==> src/rtl/mem_stage_pkg.sv <==
// Shared types, byte-enable masks and store-lane helpers for the MEM stage.
package mem_stage_pkg;

  typedef enum logic [1:0] {
    SZ_BYTE = 2'b00,
    SZ_HALF = 2'b01,
    SZ_WORD = 2'b10
  } mem_size_e;

  typedef enum logic {
    ST_IDLE = 1'b0,
    ST_WAIT = 1'b1
  } mem_state_e;

  localparam logic [3:0] BE_BYTE0   = 4'b0001;
  localparam logic [3:0] BE_HALF_LO = 4'b0011;
  localparam logic [3:0] BE_HALF_HI = 4'b1100;
  localparam logic [3:0] BE_WORD    = 4'b1111;

  // Size code 2'b11 is handled as a word access everywhere.
  function automatic logic is_misaligned(input logic [1:0] size, input logic [1:0] a);
    logic bad;
    case (size)
      SZ_BYTE: bad = 1'b0;
      SZ_HALF: bad = a[0];
      default: bad = |a;
    endcase
    return bad;
  endfunction

  function automatic logic [3:0] store_be(input logic [1:0] size, input logic [1:0] a);
    logic [3:0] be;
    case (size)
      SZ_BYTE: be = BE_BYTE0 << a;
      SZ_HALF: be = a[1] ? BE_HALF_HI : BE_HALF_LO;
      default: be = BE_WORD;
    endcase
    return be;
  endfunction

  function automatic logic [31:0] store_lanes(input logic [1:0] size, input logic [31:0] d);
    logic [31:0] w;
    case (size)
      SZ_BYTE: w = {4{d[7:0]}};
      SZ_HALF: w = {2{d[15:0]}};
      default: w = d;
    endcase
    return w;
  endfunction

endpackage

==> src/rtl/mem_access_stage_load_align.sv <==
// Load lane selection and sign/zero extension of a little-endian read word.
module load_align
  import mem_stage_pkg::*;
(
  input  logic [31:0] rdata,
  input  logic [1:0]  addr_lo,
  input  logic [1:0]  size,
  input  logic        is_unsigned,
  output logic [31:0] data
);

  logic [7:0]  byte_lane;
  logic [15:0] half_lane;

  always_comb begin
    byte_lane = rdata[7:0];
    case (addr_lo)
      2'd0:    byte_lane = rdata[7:0];
      2'd1:    byte_lane = rdata[15:8];
      2'd2:    byte_lane = rdata[23:16];
      default: byte_lane = rdata[31:24];
    endcase
    half_lane = addr_lo[1] ? rdata[31:16] : rdata[15:0];

    data = rdata;
    case (size)
      SZ_BYTE: data = is_unsigned ? {24'b0, byte_lane} : {{24{byte_lane[7]}}, byte_lane};
      SZ_HALF: data = is_unsigned ? {16'b0, half_lane} : {{16{half_lane[15]}}, half_lane};
      default: data = rdata;
    endcase
  end

endmodule

==> src/rtl/mem_access_stage.sv <==
// MIPS MEM stage: registers the EX result and runs one req/ack data-memory transaction.
// Optional ack watchdog enabled by defining MEM_TIMEOUT_EN.
module mem_access_stage
  import mem_stage_pkg::*;
#(
  parameter int unsigned TIMEOUT_CYCLES = 255
) (
  input  logic        clk,
  input  logic        rst_n,
  input  logic        ex_valid,
  output logic        ex_ready,
  input  logic [31:0] alu_result,
  input  logic [31:0] store_data,
  input  logic        ctrl_mem_read,
  input  logic        ctrl_mem_write,
  input  logic [1:0]  ctrl_mem_size,
  input  logic        ctrl_mem_unsigned,
  input  logic        ctrl_reg_write,
  input  logic [4:0]  rd,
  output logic        dmem_req,
  output logic        dmem_we,
  output logic [31:0] dmem_addr,
  output logic [3:0]  dmem_be,
  output logic [31:0] dmem_wdata,
  input  logic        dmem_ack,
  input  logic [31:0] dmem_rdata,
  output logic        wb_valid,
  output logic [31:0] wb_data,
  output logic [4:0]  wb_rd,
  output logic        wb_reg_write,
  output logic        mem_err
);

  if (TIMEOUT_CYCLES == 0) begin : g_bad_timeout
    $error("TIMEOUT_CYCLES must be at least 1");
  end

  mem_state_e  state, state_nxt;

  logic        accept, is_mem, misalign, start_mem, ack_done, timed_out;
  logic [31:0] lat_addr;
  logic [1:0]  lat_size;
  logic        lat_unsigned, lat_we, lat_reg_write;
  logic [4:0]  lat_rd;
  logic [31:0] load_data;

  assign ex_ready  = (state == ST_IDLE);
  assign dmem_req  = (state == ST_WAIT);
  assign accept    = ex_valid & ex_ready;
  assign is_mem    = ctrl_mem_read | ctrl_mem_write;
  assign misalign  = is_misaligned(ctrl_mem_size, alu_result[1:0]);
  assign start_mem = accept & is_mem & ~misalign;
  assign ack_done  = (state == ST_WAIT) & dmem_ack;

`ifdef MEM_TIMEOUT_EN
  localparam int unsigned CW = $clog2(TIMEOUT_CYCLES + 1);
  logic [CW-1:0] wait_cnt;

  always_ff @(posedge clk) begin
    if (!rst_n)
      wait_cnt <= '0;
    else if (start_mem)
      wait_cnt <= '0;
    else if (state == ST_WAIT)
      wait_cnt <= wait_cnt + CW'(1);
  end

  // Fires on the edge closing the TIMEOUT_CYCLES-th WAIT cycle; an ack on that edge wins.
  assign timed_out = (state == ST_WAIT) & ~dmem_ack & (wait_cnt == CW'(TIMEOUT_CYCLES - 1));
`else
  assign timed_out = 1'b0;
`endif

  always_ff @(posedge clk) begin
    if (!rst_n)
      state <= ST_IDLE;
    else
      state <= state_nxt;
  end

  always_comb begin
    state_nxt = state;
    case (state)
      ST_IDLE: if (start_mem) state_nxt = ST_WAIT;
      ST_WAIT: if (dmem_ack || timed_out) state_nxt = ST_IDLE;
      default: state_nxt = ST_IDLE;
    endcase
  end

  load_align u_load_align (
    .rdata       (dmem_rdata),
    .addr_lo     (lat_addr[1:0]),
    .size        (lat_size),
    .is_unsigned (lat_unsigned),
    .data        (load_data)
  );

  always_ff @(posedge clk) begin
    if (!rst_n) begin
      lat_addr      <= '0;
      lat_size      <= '0;
      lat_unsigned  <= 1'b0;
      lat_we        <= 1'b0;
      lat_reg_write <= 1'b0;
      lat_rd        <= '0;
      dmem_we       <= 1'b0;
      dmem_addr     <= '0;
      dmem_be       <= '0;
      dmem_wdata    <= '0;
      wb_valid      <= 1'b0;
      wb_data       <= '0;
      wb_rd         <= '0;
      wb_reg_write  <= 1'b0;
      mem_err       <= 1'b0;
    end else begin
      wb_valid <= 1'b0;
      mem_err  <= 1'b0;

      if (accept) begin
        lat_addr      <= alu_result;
        lat_size      <= ctrl_mem_size;
        lat_unsigned  <= ctrl_mem_unsigned;
        lat_we        <= ctrl_mem_write;
        lat_reg_write <= ctrl_reg_write;
        lat_rd        <= rd;
        if (!is_mem) begin
          wb_valid     <= 1'b1;
          wb_data      <= alu_result;
          wb_rd        <= rd;
          wb_reg_write <= ctrl_reg_write;
        end else if (misalign) begin
          wb_valid     <= 1'b1;
          mem_err      <= 1'b1;
          wb_data      <= alu_result;
          wb_rd        <= rd;
          wb_reg_write <= 1'b0;
        end else begin
          dmem_we    <= ctrl_mem_write;
          dmem_addr  <= {alu_result[31:2], 2'b00};
          dmem_be    <= store_be(ctrl_mem_size, alu_result[1:0]);
          dmem_wdata <= store_lanes(ctrl_mem_size, store_data);
        end
      end

      if (ack_done) begin
        wb_valid     <= 1'b1;
        wb_data      <= lat_we ? lat_addr : load_data;
        wb_rd        <= lat_rd;
        wb_reg_write <= lat_reg_write & ~lat_we;
      end else if (timed_out) begin
        wb_valid     <= 1'b1;
        mem_err      <= 1'b1;
        wb_data      <= lat_addr;
        wb_rd        <= lat_rd;
        wb_reg_write <= 1'b0;
      end
    end
  end

endmodule

==> config.mk <==
export PLATFORM = ihp-sg13g2
export DESIGN_NAME = mem_access_stage
export DESIGN_NICKNAME = d
export VERILOG_FILES = /design/src/rtl/mem_stage_pkg.sv /design/src/rtl/mem_access_stage_load_align.sv /design/src/rtl/mem_access_stage.sv
export SDC_FILE = /design/constraint.sdc
export NUM_CORES = 1
export LEC_CHECK = 0
export CAP_MARGIN = 20
export CORE_UTILIZATION = 57
export CTS_CLUSTER_DIAMETER = 40
export CTS_CLUSTER_SIZE = 8
export DETAILED_ROUTE_END_ITERATION = 7
export DONT_BUFFER_PORTS = 1
export GPL_TIMING_DRIVEN = 0
export PLACE_DENSITY_LB_ADDON = 0.12
export SLEW_MARGIN = 25
export SYNTH_ARGS = -nofsm -noshare
export SYNTH_HDL_FRONTEND = slang
export SYNTH_SLANG_ARGS = --single-unit
==> constraint.sdc <==
create_clock -name clk -period 1 [get_ports clk]
set_input_delay 0.1 -clock clk [delete_from_list [all_inputs] [get_ports clk]]
set_output_delay 0.1 -clock clk [all_outputs]
set_load 0.02 [all_outputs]
After elaboration in Yosys (flattened, before gate mapping)

Index checks and enable logic that the tools add are counted.

Equal/unequal tests: 5
Add/subtract/negate cells: 0
Shift-type cells: 1
Reduce and logical (&&, ||, !) cells: 8
Muxes and demuxes: 29
Divide/modulo/power cells: 0
Multiply operators: 0
$lt $le $gt $ge: 0
Bitwise gates (word level): 9

Operators by type and width:

| operator                                               | number |
|---|---|
| 2-to-1 mux 32 bit                                      | 7 |
| case mux 32 bit (2 select lines)                       | 2 |
| case mux 8 bit (3 select lines)                        | 1 |
| 2-to-1 mux 5 bit                                       | 4 |
| 2-to-1 mux 16 bit                                      | 1 |
| 2-to-1 mux 1 bit                                       | 10 |
| case mux 4 bit (2 select lines)                        | 1 |
| == test 2 x 1 -> 1 bit (second input constant)         | 3 |
| zero test 2 bit                                        | 3 |
| AND reduction 3 bit                                    | 2 |
| bitwise AND 1 bit                                      | 5 |
| 2-to-1 mux 4 bit                                       | 1 |
| case mux 1 bit (2 select lines)                        | 2 |
| << shifter 1 x 2 -> 4 bit (first input constant)       | 1 |
| inequality test 3 x 1 -> 1 bit (second input constant) | 1 |
| inverter 1 bit                                         | 3 |
| == test 2 bit (second input constant)                  | 1 |
| AND reduction 2 bit                                    | 1 |
| nonzero test 2 bit                                     | 1 |
| OR reduction 2 bit                                     | 1 |
| bitwise OR 1 bit                                       | 1 |

Bits in read-only memories: 0
Memories: 0
Word-level logic and storage cells: 68
Input port bits: 111
Bits in writable memories: 0
Latch bits: 0
Bits in registers: 150
Output and inout bits: 111

Longest topological paths before layout

Gate-level depths: netlist of the first run.

Word-level depth: 6
Mapped depth: 9
Depth with buffers taken out: 5

By module

A second synthesis of the first run with hierarchy kept.

Cell total of the unflattened synthesis: 933
Area, all modules: 16107.6 sq um

Modules (own cells, without submodules):

| module           | area each (sq um) | cells an instance | instances |
|---|---|---|---|
| mem_access_stage | 14823.6           | 808               | 1 |
| load_align       | 1284.0            | 125               | 1 |

Worst setup path before layout of the first run

Ideal clock, no wire load.

Path kind: reg-to-reg
Start: reg state (netlist: dmem_req)
End: reg wb_data[21]
Path slack: -0.175 ns
Arrival time: 1.052 ns
Required time: 0.877 ns
Clock period less this slack: 1.175 ns
Library setup time: 0.123 ns
Cell stages (with the launch flop): 10
Cell sequence: dfrbpq_1 buf_4 nand2_1 buf_4 nor2_1 nand3_1 buf_1 buf_1 a21oi_1 o21ai_1

Cells in the longest elaborated chain, start to end: 4
Elaborated cells between the ends (all ways): 7
Those cells by class: 1 x eq/ne; 1 x mux; 3 x bitwise; 2 x reduce/logical

Ends and longest elaborated chain:

| element                              | line                    | RTL |
|---|---|---|
| from (decl)                          | mem_access_stage.sv:38  | `mem_state_e state, state_nxt;` |
| from (signal assigned)               | mem_access_stage.sv:78  | `state <= state_nxt;` |
| inverter 1 bit                       | --                      |  |
| bitwise AND 1 bit                    | mem_access_stage.sv:49  | `assign accept = ex_valid & ex_ready;` |
| nonzero test 2 bit (no source line)  | --                      |  |
| AND reduction 2 bit (no source line) | --                      |  |
| to (signal assigned)                 | mem_access_stage.sv:128 | `wb_data <= alu_result;` |
| to (signal assigned)                 | mem_access_stage.sv:134 | `wb_data <= alu_result;` |
| to (signal assigned)                 | mem_access_stage.sv:147 | `wb_data <= lat_we ? lat_addr : load_data;` |
| to (decl)                            | mem_access_stage.sv:28  | `output logic [31:0] wb_data,` |

Parallel ways exist; a longest one is shown, timed or not.
A chain may end at the register's enable or synchronous reset.

Final worst setup path of the first run

Start: reg state (netlist: dmem_req)
End: reg wb_data[27]

Same word-level chain as after synthesis.

==> results of run 1 <==
[kinds of logic after synthesis]
family / after synthesis / share of synthesized area (%)
other cells: 2 / 0.1004
buf+inv: 92 / 6.098
simple gates: 314 / 18.19
flops: 150 / 50.82
compound gates: 254 / 17.51
mux: 58 / 7.278
[cell usage in the layout, fill, tap and decap left out, types with 9 or more instances in the layout]
| cell | instances |
|---|---|
| a21o_1 | 24 |
| a21oi_1 | 47 |
| a21oi_2 | 80 |
| a221oi_1 | 16 |
| a22oi_1 | 30 |
| and2_1 | 57 |
| and3_1 | 9 |
| buf_1 | 83 |
| buf_16 | 62 |
| buf_2 | 33 |
| buf_8 | 75 |
| dfrbpq_1 | 148 |
| dlygate4sd3_1 | 103 |
| inv_1 | 17 |
| mux2_1 | 58 |
| nand2_1 | 50 |
| nand2_2 | 62 |
| nand2b_1 | 20 |
| nor2_1 | 20 |
| nor2_2 | 40 |
| nor2b_1 | 16 |
| o21ai_1 | 57 |
| tiehi | 150 |
[critical path: cells and delay by family (launching register included)]
| kind | cells | cell delay, ps |
|---|---|---|
| flops | 1 | 240 |
| simple gates | 3 | 320 |
| compound gates | 2 | 180 |
| buf+inv | 6 | 590 |
[stage by stage]
step | utilization (%) | TNS (ps) | hold WS (ps) | std cells | area [um^2]
final | 93.03 | -49180 | 54.73 | 1310 | 22910
after global routing | 93.03 | -54460 | 34.81 | 1310 | 22910
after CTS | 90.61 | -29210 | 9.133 | 1296 | 22310
after detailed placement | 67.14 | -77400 | 211.8 | 1087 | 16530
after global placement | 65.16 | -29740 | 209.6 | 1020 | 16040
after floorplan | - | -5527 | 205.8 | 1020 | 16040
[cells in the mapped netlist, types with 3 or more instances]
cell	n	area [um^2]
o21ai_1	57	517.1
a22oi_1	30	325.5
a221oi_1	16	232.2
dfrbpq_1	150	7348
and2_1	57	517.1
a21o_1	24	304.8
buf_1	50	362.9
mux2_1	58	1052
or2_1	4	36.29
a21oi_1	127	1152
nor2b_1	20	181.4
buf_2	14	127.0
nor2_1	60	435.5
inv_1	9	48.99
nand3_1	7	63.50
buf_8	4	94.35
nand2_2	11	119.8
nand2_1	101	733.0
nor3_1	14	127.0
nand2b_1	21	190.5
nand4_1	5	54.43
buf_4	14	203.2
nor4_1	3	32.66
and3_1	10	127.0
[final timing paths]
check,end,slack [ps],cells after the start
worst max-delay path,wb_data[27],-470,11
worst min-delay path,wb_data[31],50,3
worst max register to register,wb_data[27],-470,11
worst min register to register,lat_addr[8],300,2
[layout make-up]
| type | instances | area, um^2 | share of cell area [%] |
|---|---|---|---|
| timing repair buffer | 238 | 4338 | 18.94 |
| multi-input combinational | 626 | 7074 | 30.88 |
| buffer | 75 | 1417 | 6.186 |
| inverter | 9 | 56.25 | 0.2455 |
| tie | 152 | 1103 | 4.816 |
| clock buffer | 50 | 1511 | 6.598 |
| clock inverter | 10 | 54.43 | 0.2376 |
| sequential | 150 | 7352 | 32.10 |
[flip-flops by register name, indices dropped and copies added, names as in the netlist, 2 cells and up]
name        count
dmem_addr      30
dmem_be         4
dmem_wdata     32
lat_addr       32
lat_rd          5
lat_size        2
wb_data        32
wb_rd           5
[routing by layer]
| metal | GRT usage (%) | share of wire [%] | vias up |
|---|---|---|---|
| Metal5 | 0.05672 | 0.57 | - |
| Metal3 | 25.83 | 37 | 1298 |
| Metal1 | - | - | 3844 |
| Metal2 | 46.98 | 44 | 4786 |
| Metal4 | 3.996 | 18 | 62 |
[timing repair]
| item | in CTS | in global routing |
|---|---|---|
| pin swaps | 97 | 31 |
| resized for setup | 295 | 96 |
| hold endpoints to repair | 145 | 0 |
| hold buffers | 103 | 0 |
| setup buffers | 49 | 23 |
| setup endpoints to repair | 149 | 151 |
[where the power goes]
part	switching [W]	internal (W)
logic	0.00137	0.00141
clock network	0.00248	0.00479
registers	0.000366	0.00859
total	0.00421	0.0148
==> summary.md, run 1 <==
| Metric | Value |
|---|---|
| Routability Congestion | approximately 0.53 |
| H-tree lvl count | 5 |
| Register bit total from synthesis | 150 |
| Skew-Pair Late Insertion Delay | between 300 and 400 ps |
| Initial Util | 58.73% |
| Critical Path Fanout Max | 8 |
| Worst setup SP type | flop |
| RSZ-0062 raised after global routing | yes |
| DP HPWL | around 31 mm |
| Final Hold Vio Count | 0 |
| Max-fanout violation count | 1 |
| Slew @ Worst Pin | 374.6 ps |
| Tap Count | 0 |
| CP Capture Type | flop |
| TritonCTS buffer count | 49 |
| CTS Buffer Depth | 3 |
| # clock sinks | 150 |
| DRC | 0 |
| CP max stage delay | 240 ps |
| Yosys warning count | 1 |
| Post-layout net count | between 1k and 1.5k |
| Period utilization | 147.4% |
| Metal2 wire length | 27.38 mm |
| Layout area overhead | 58.41% |
| Ant diodes | 0 |
| WL/cell | 47.56 um |
| WP data required | between 1000 and 1500 ps |
| Core ar. | between 20000 and 25000 um^2 |
| Final Slew Violations | 0 |
| Peak supply drop | 24290 uV |
| Min-delay src | dmem_rdata[31] |
| Pre-CTS WS | -790.0 ps |
| CTS tree | built |
| # port buffers | 0 |
| Die height | 194.3 um |
| MaxCap Viol Count | 0 |
| WP data arrival | between 1500 and 2000 ps |
| FILL cells | 440 |
| Cell variety after synth | 28 |
| Status | finished with violations |
| Fraction of layout cells with a size suffix above 1 | 28.93% |
| Worst path slowest cell | dfrbpq_2 |
| Setup Skew | around 6.6 ps |
| Relative slew slack | 85.06% |
| Initial antenna violation count | 0 |
| Reg-to-Reg Start | dmem_req |
| Crit. Startpoint | dmem_req |
| First-pass GRT wire length | between 70 and 80 mm |
| Total GRT Usage | between 10% and 20% |
| GRT overflow | 0 |
| Final Power | 0.01900 W |
| Initial DRC Count | 1433 |
| Vias in the first global route | 8951 |
| Mapped Cells | 870 |
| Failing checks | max-fanout violations, negative setup slack |
| Final setup vio count | 151 |
| P per Cell Area | 829.3 nW/um^2 |
| TritonRoute pass-1 iters | 5 |
| Die ar. | 37740 um^2 |
| DRT Wirelength | 62.31 mm |
| Vias | 9990 |
| Mapped Area | between 10000 and 15000 um^2 |
| Row count | 41 |
| Highest Clock Rate | 0.6784 GHz |
| Pleak | 419.0 nW |
| DR WL Metal3 | 23.20 mm |
| Sequential area share after synthesis | 50.82% |
| Post-route minimum period | 1474 ps |
| CP cell instances | buf_8 > buf_2 > nand2_2 > buf_16 > nor2_2 > nand3_1 > buf_2 > buf_8 > buf_16 > a21oi_2 > o21ai_1 |
| Worst-path clk slew | 30 ps |
| Predominant post-synthesis flop cell | dfrbpq_1 |
| Worst hold path type | in -> reg |
| DR WL Metal4 | 11.37 mm |
| Ports | about 220 |
| Syn avg cell area | 16.62 um^2 |
| Die width | 194.3 um |
| Final setup margin | -474.2 ps |
| Remaining antenna violation count | 0 |
| Setup CP Type | reg -> reg |
| Root Driver | buf_8 |
| DR vias/cell | ~7.6 |
| Largest net degree at the start of global routing | 17 |
Power figures use the tool's default switching activity.
==> run 2, diff against run 1 <==
- ABC_AREA: default -> 1
- CORE_UTILIZATION: 57 -> 56
==> run 2 against run 1 <==
Effect of this change: the run still ends with max-fanout violations, negative setup slack unresolved; via count increased by 2.8%; sequential share of layout area increased by 0.17 points; flip-flop and latch count unchanged; critical endpoint is now wb_data[0].
==> summary.md, run 2 <==
| Metric | Value |
|---|---|
| Tap Count | 0 |
| CP cell instances | inv_4 > nand2_2 > inv_4 > nand2_2 > nand2_2 > buf_8 > nor2_2 > buf_8 > buf_16 > nand2_2 > nand2_1 |
| WP data arrival | 1680 ps |
| Final Hold Vio Count | 0 |
| Setup CP Type | reg -> reg |
| Post-route minimum period | 1433 ps |
| Remaining antenna violation count | 0 |
| Most frequent CP cell | nand2_2 |
| Xor-xnor portion of the synthesized cell area | 0% |
| Largest net degree at the start of global routing | 17 |
| P per Cell Area | 846.0 nW/um^2 |
| Most frequent cells in the layout | tiehi (150), dfrbpq_1 (145), o21ai_1 (121) |
| Worst setup SP type | flop |
| Relative slew slack | 79.76% |
| Register bit total from synthesis | 150 |
| Die width | 193.4 um |
| Routability Congestion | just under 0.6 |
| Mapped Cells | about 970 |
| Mux cell area share after synthesis | 0% |
| Die ar. | 37420 um^2 |
| Commonest non-fill, non-tap cell in the layout | tiehi |
| Final Util | 93.16% |
| Initial DRC Count | 1573 |
| Leading post-synthesis cells by cell area | dfrbpq_1 (52%), a21oi_1 (11%), o21ai_1 (7.8%) |
| Delay-heaviest family, CP | simple AND/OR/NAND/NOR gates |
| Total GRT Usage | 17.10% |
| Core ar. | 24470 um^2 |
| RSZ-0062 raised after global routing | yes |
| CP max stage delay | 250 ps |
| Period utilization | 143.3% |
| Predominant post-synthesis flop cell | dfrbpq_1 |
| Metal3 Usage GRT | 24.13% |
| Worst-path clk slew | 30 ps |
| Area of the multi-input gates | 6116 um^2 |
| Top-count cell post-synth | a21oi_1 |
| Die height | 193.4 um |
| Largest family of logic cells by synthesized area | compound AO/OA/AOI/OAI gates |
| Register area | around 7400 um^2 |
| Simple-gate share of the synthesized area | between 15 and 20% |
| Post-layout net count | 1520 |
| Worst hold path type | in -> reg |
| Global route hottest layer | Metal2 |
| Skew-Pair Late Insertion Delay | 380 ps |
| H-tree lvl count | 5 |
| Syn avg cell area | 14.55 um^2 |
| Highest Clock Rate | roughly 0.7 GHz |
| # port buffers | 0 |
| CP Capture Type | flop |
| DP HPWL | 31.24 mm |
| WP data required | approximately 1300 ps |
| Setup Skew | 8.896 ps |
| DR vias/cell | 7.245 |
| Initial antenna violation count | 0 |
| FILL cells | 461 |
| Slew @ Worst Pin | 507.5 ps |
| Metal4 Use GR | 2.985% |
| Final setup TNS | -40810 ps |
| TritonCTS buffer count | 49 |
| Compound-Gate Fraction of Synth Area | 21.26% |
| Final Slew Violations | 0 |
| Largest regs | dmem_wdata x32, lat_addr x32, wb_data x32 |
| Peak supply drop | 20880 uV |
| CTS Buffer Depth | 3 |
| Ports | 222 |
| Mapped Area | 14060 um^2 |
| CTS tree | built |
| Failing checks | max-fanout violations, negative setup slack |
| Cell variety after synth | 26 |
| Crit path buf inv count | 5 |
| Pre-CTS WS | -760.1 ps |
| TritonRoute pass-1 iters | 5 |
| Critical Path Fanout Max | 8 |
| Ant diodes | 0 |
| # clock sinks | 150 |
| Root Driver | buf_8 |
| Pleak | 412.5 nW |
| WL/cell | 42.03 um |
| Status | finished with violations |
| Vias | between 10k and 15k |
| Yosys top cell area share | 52.27% |
| Max-fanout violation count | 1 |
| Sequential area share after synthesis | 52.27% |
| DRT Wirelength | roughly 60 mm |
| Vias in the first global route | 8731 |
| Fraction of layout cells with a size suffix above 1 | 24.14% |
| Area leader, netlist | dfrbpq_1 |
| Final setup margin | -433.2 ps |
| Yosys warning count | 1 |
| Worst Hold Slack | 9.823 ps |
| First-pass GRT wire length | ~70 mm |
| Layout area overhead | 62.20% |
| Final setup vio count | 150 |
| Metal2 GRT Util | a little over two fifths |
| DP Area | around 16000 um^2 |
| Most frequent cells after synthesis | a21oi_1 (169), dfrbpq_1 (150), nand2_1 (136) |
| MaxCap Viol Count | 0 |
| Row count | 41 |
| Final instance area | 22800 um^2 |
| Worst path slowest cell | dfrbpq_2 |
| GRT overflow | 0 |
| Initial Util | between 50 and 60% |
| DRC | 0 |
-- run 2: cell count changes in the layout (fill, tap and decap cells not counted), moves of 43 or more --
cell / previous run / this run
nand2_1: 50 / 93
mux2_1: 58 / 0
o21ai_1: 57 / 121
inv_1: 17 / 118
a21oi_1: 47 / 109
and2_1: 57 / 0
-- run 2: worst register-to-register path: cells and delay by family, from the launching register on --
| family | cells | stage delay [ps] |
|---|---|---|
| AND/OR/NAND/NOR | 6 | 590 |
| buffers and inverters | 5 | 470 |
| flip-flops | 1 | 250 |
-- run 2: what timing repair did --
item                                    4_1_cts  5_1_grt
gates resized for setup                     276      157
hold buffers                                100        0
endpoints found under the setup margin      150      150
hold endpoints to repair                    139        0
setup buffers                                42       43
pin swaps                                    56       52
-- run 2: logic make-up (layout without fill, tap and decap cells) --
group | count (synthesis) | in the layout
flip-flops | 150 | 150
buffers and inverters | 189 | 490
AO/OA/AOI/OAI | 317 | 317
other | 2 | 152
AND/OR/NAND/NOR | 308 | 308
-- run 2: layout make-up --
type	instances	area share (%)
clock inverters	10	0.2387
multi-input cells	625	26.82
clock buffers	49	6.597
plain buffers	68	6.151
tie cells	152	4.838
flip-flops and latches	150	32.27
inverters	117	3.032
repair buffers	246	20.05
-- run 2: worst paths after layout --
path	startpoint	end	slack, ps	cells past startpoint
max	dmem_req	wb_data[0]	-430	11
min	alu_result[28]	wb_data[28]	10	5
max reg2reg	dmem_req	wb_data[0]	-430	11
min reg2reg	lat_addr[20]	lat_addr[20]	290	2
-- run 2: power by group --
| part | internal, W | total [W] | switching (W) |
|---|---|---|---|
| Combinational | 0.00143 | 0.00294 | 0.00152 |
| Clock | 0.00478 | 0.00720 | 0.00242 |
| Sequential | 0.00870 | 0.00915 | 0.000450 |
| Total | 0.0149 | 0.0193 | 0.00439 |
-- run 2: through the flow --
step	instances	total power, W
floorplan	1116	0.009996
global placement	1116	0.01038
detailed placement	1182	0.01050
CTS	1380	0.01828
global route	1417	0.01962
finish	1417	0.01929
-- run 2: per-layer routing --
metal	vias up	part of all wire, %	wire, um
Metal3	1288	37	22310
Metal5	-	0.78	464
Metal4	85	18	10470
Metal2	4834	44	26310
Metal1	4059	-	-
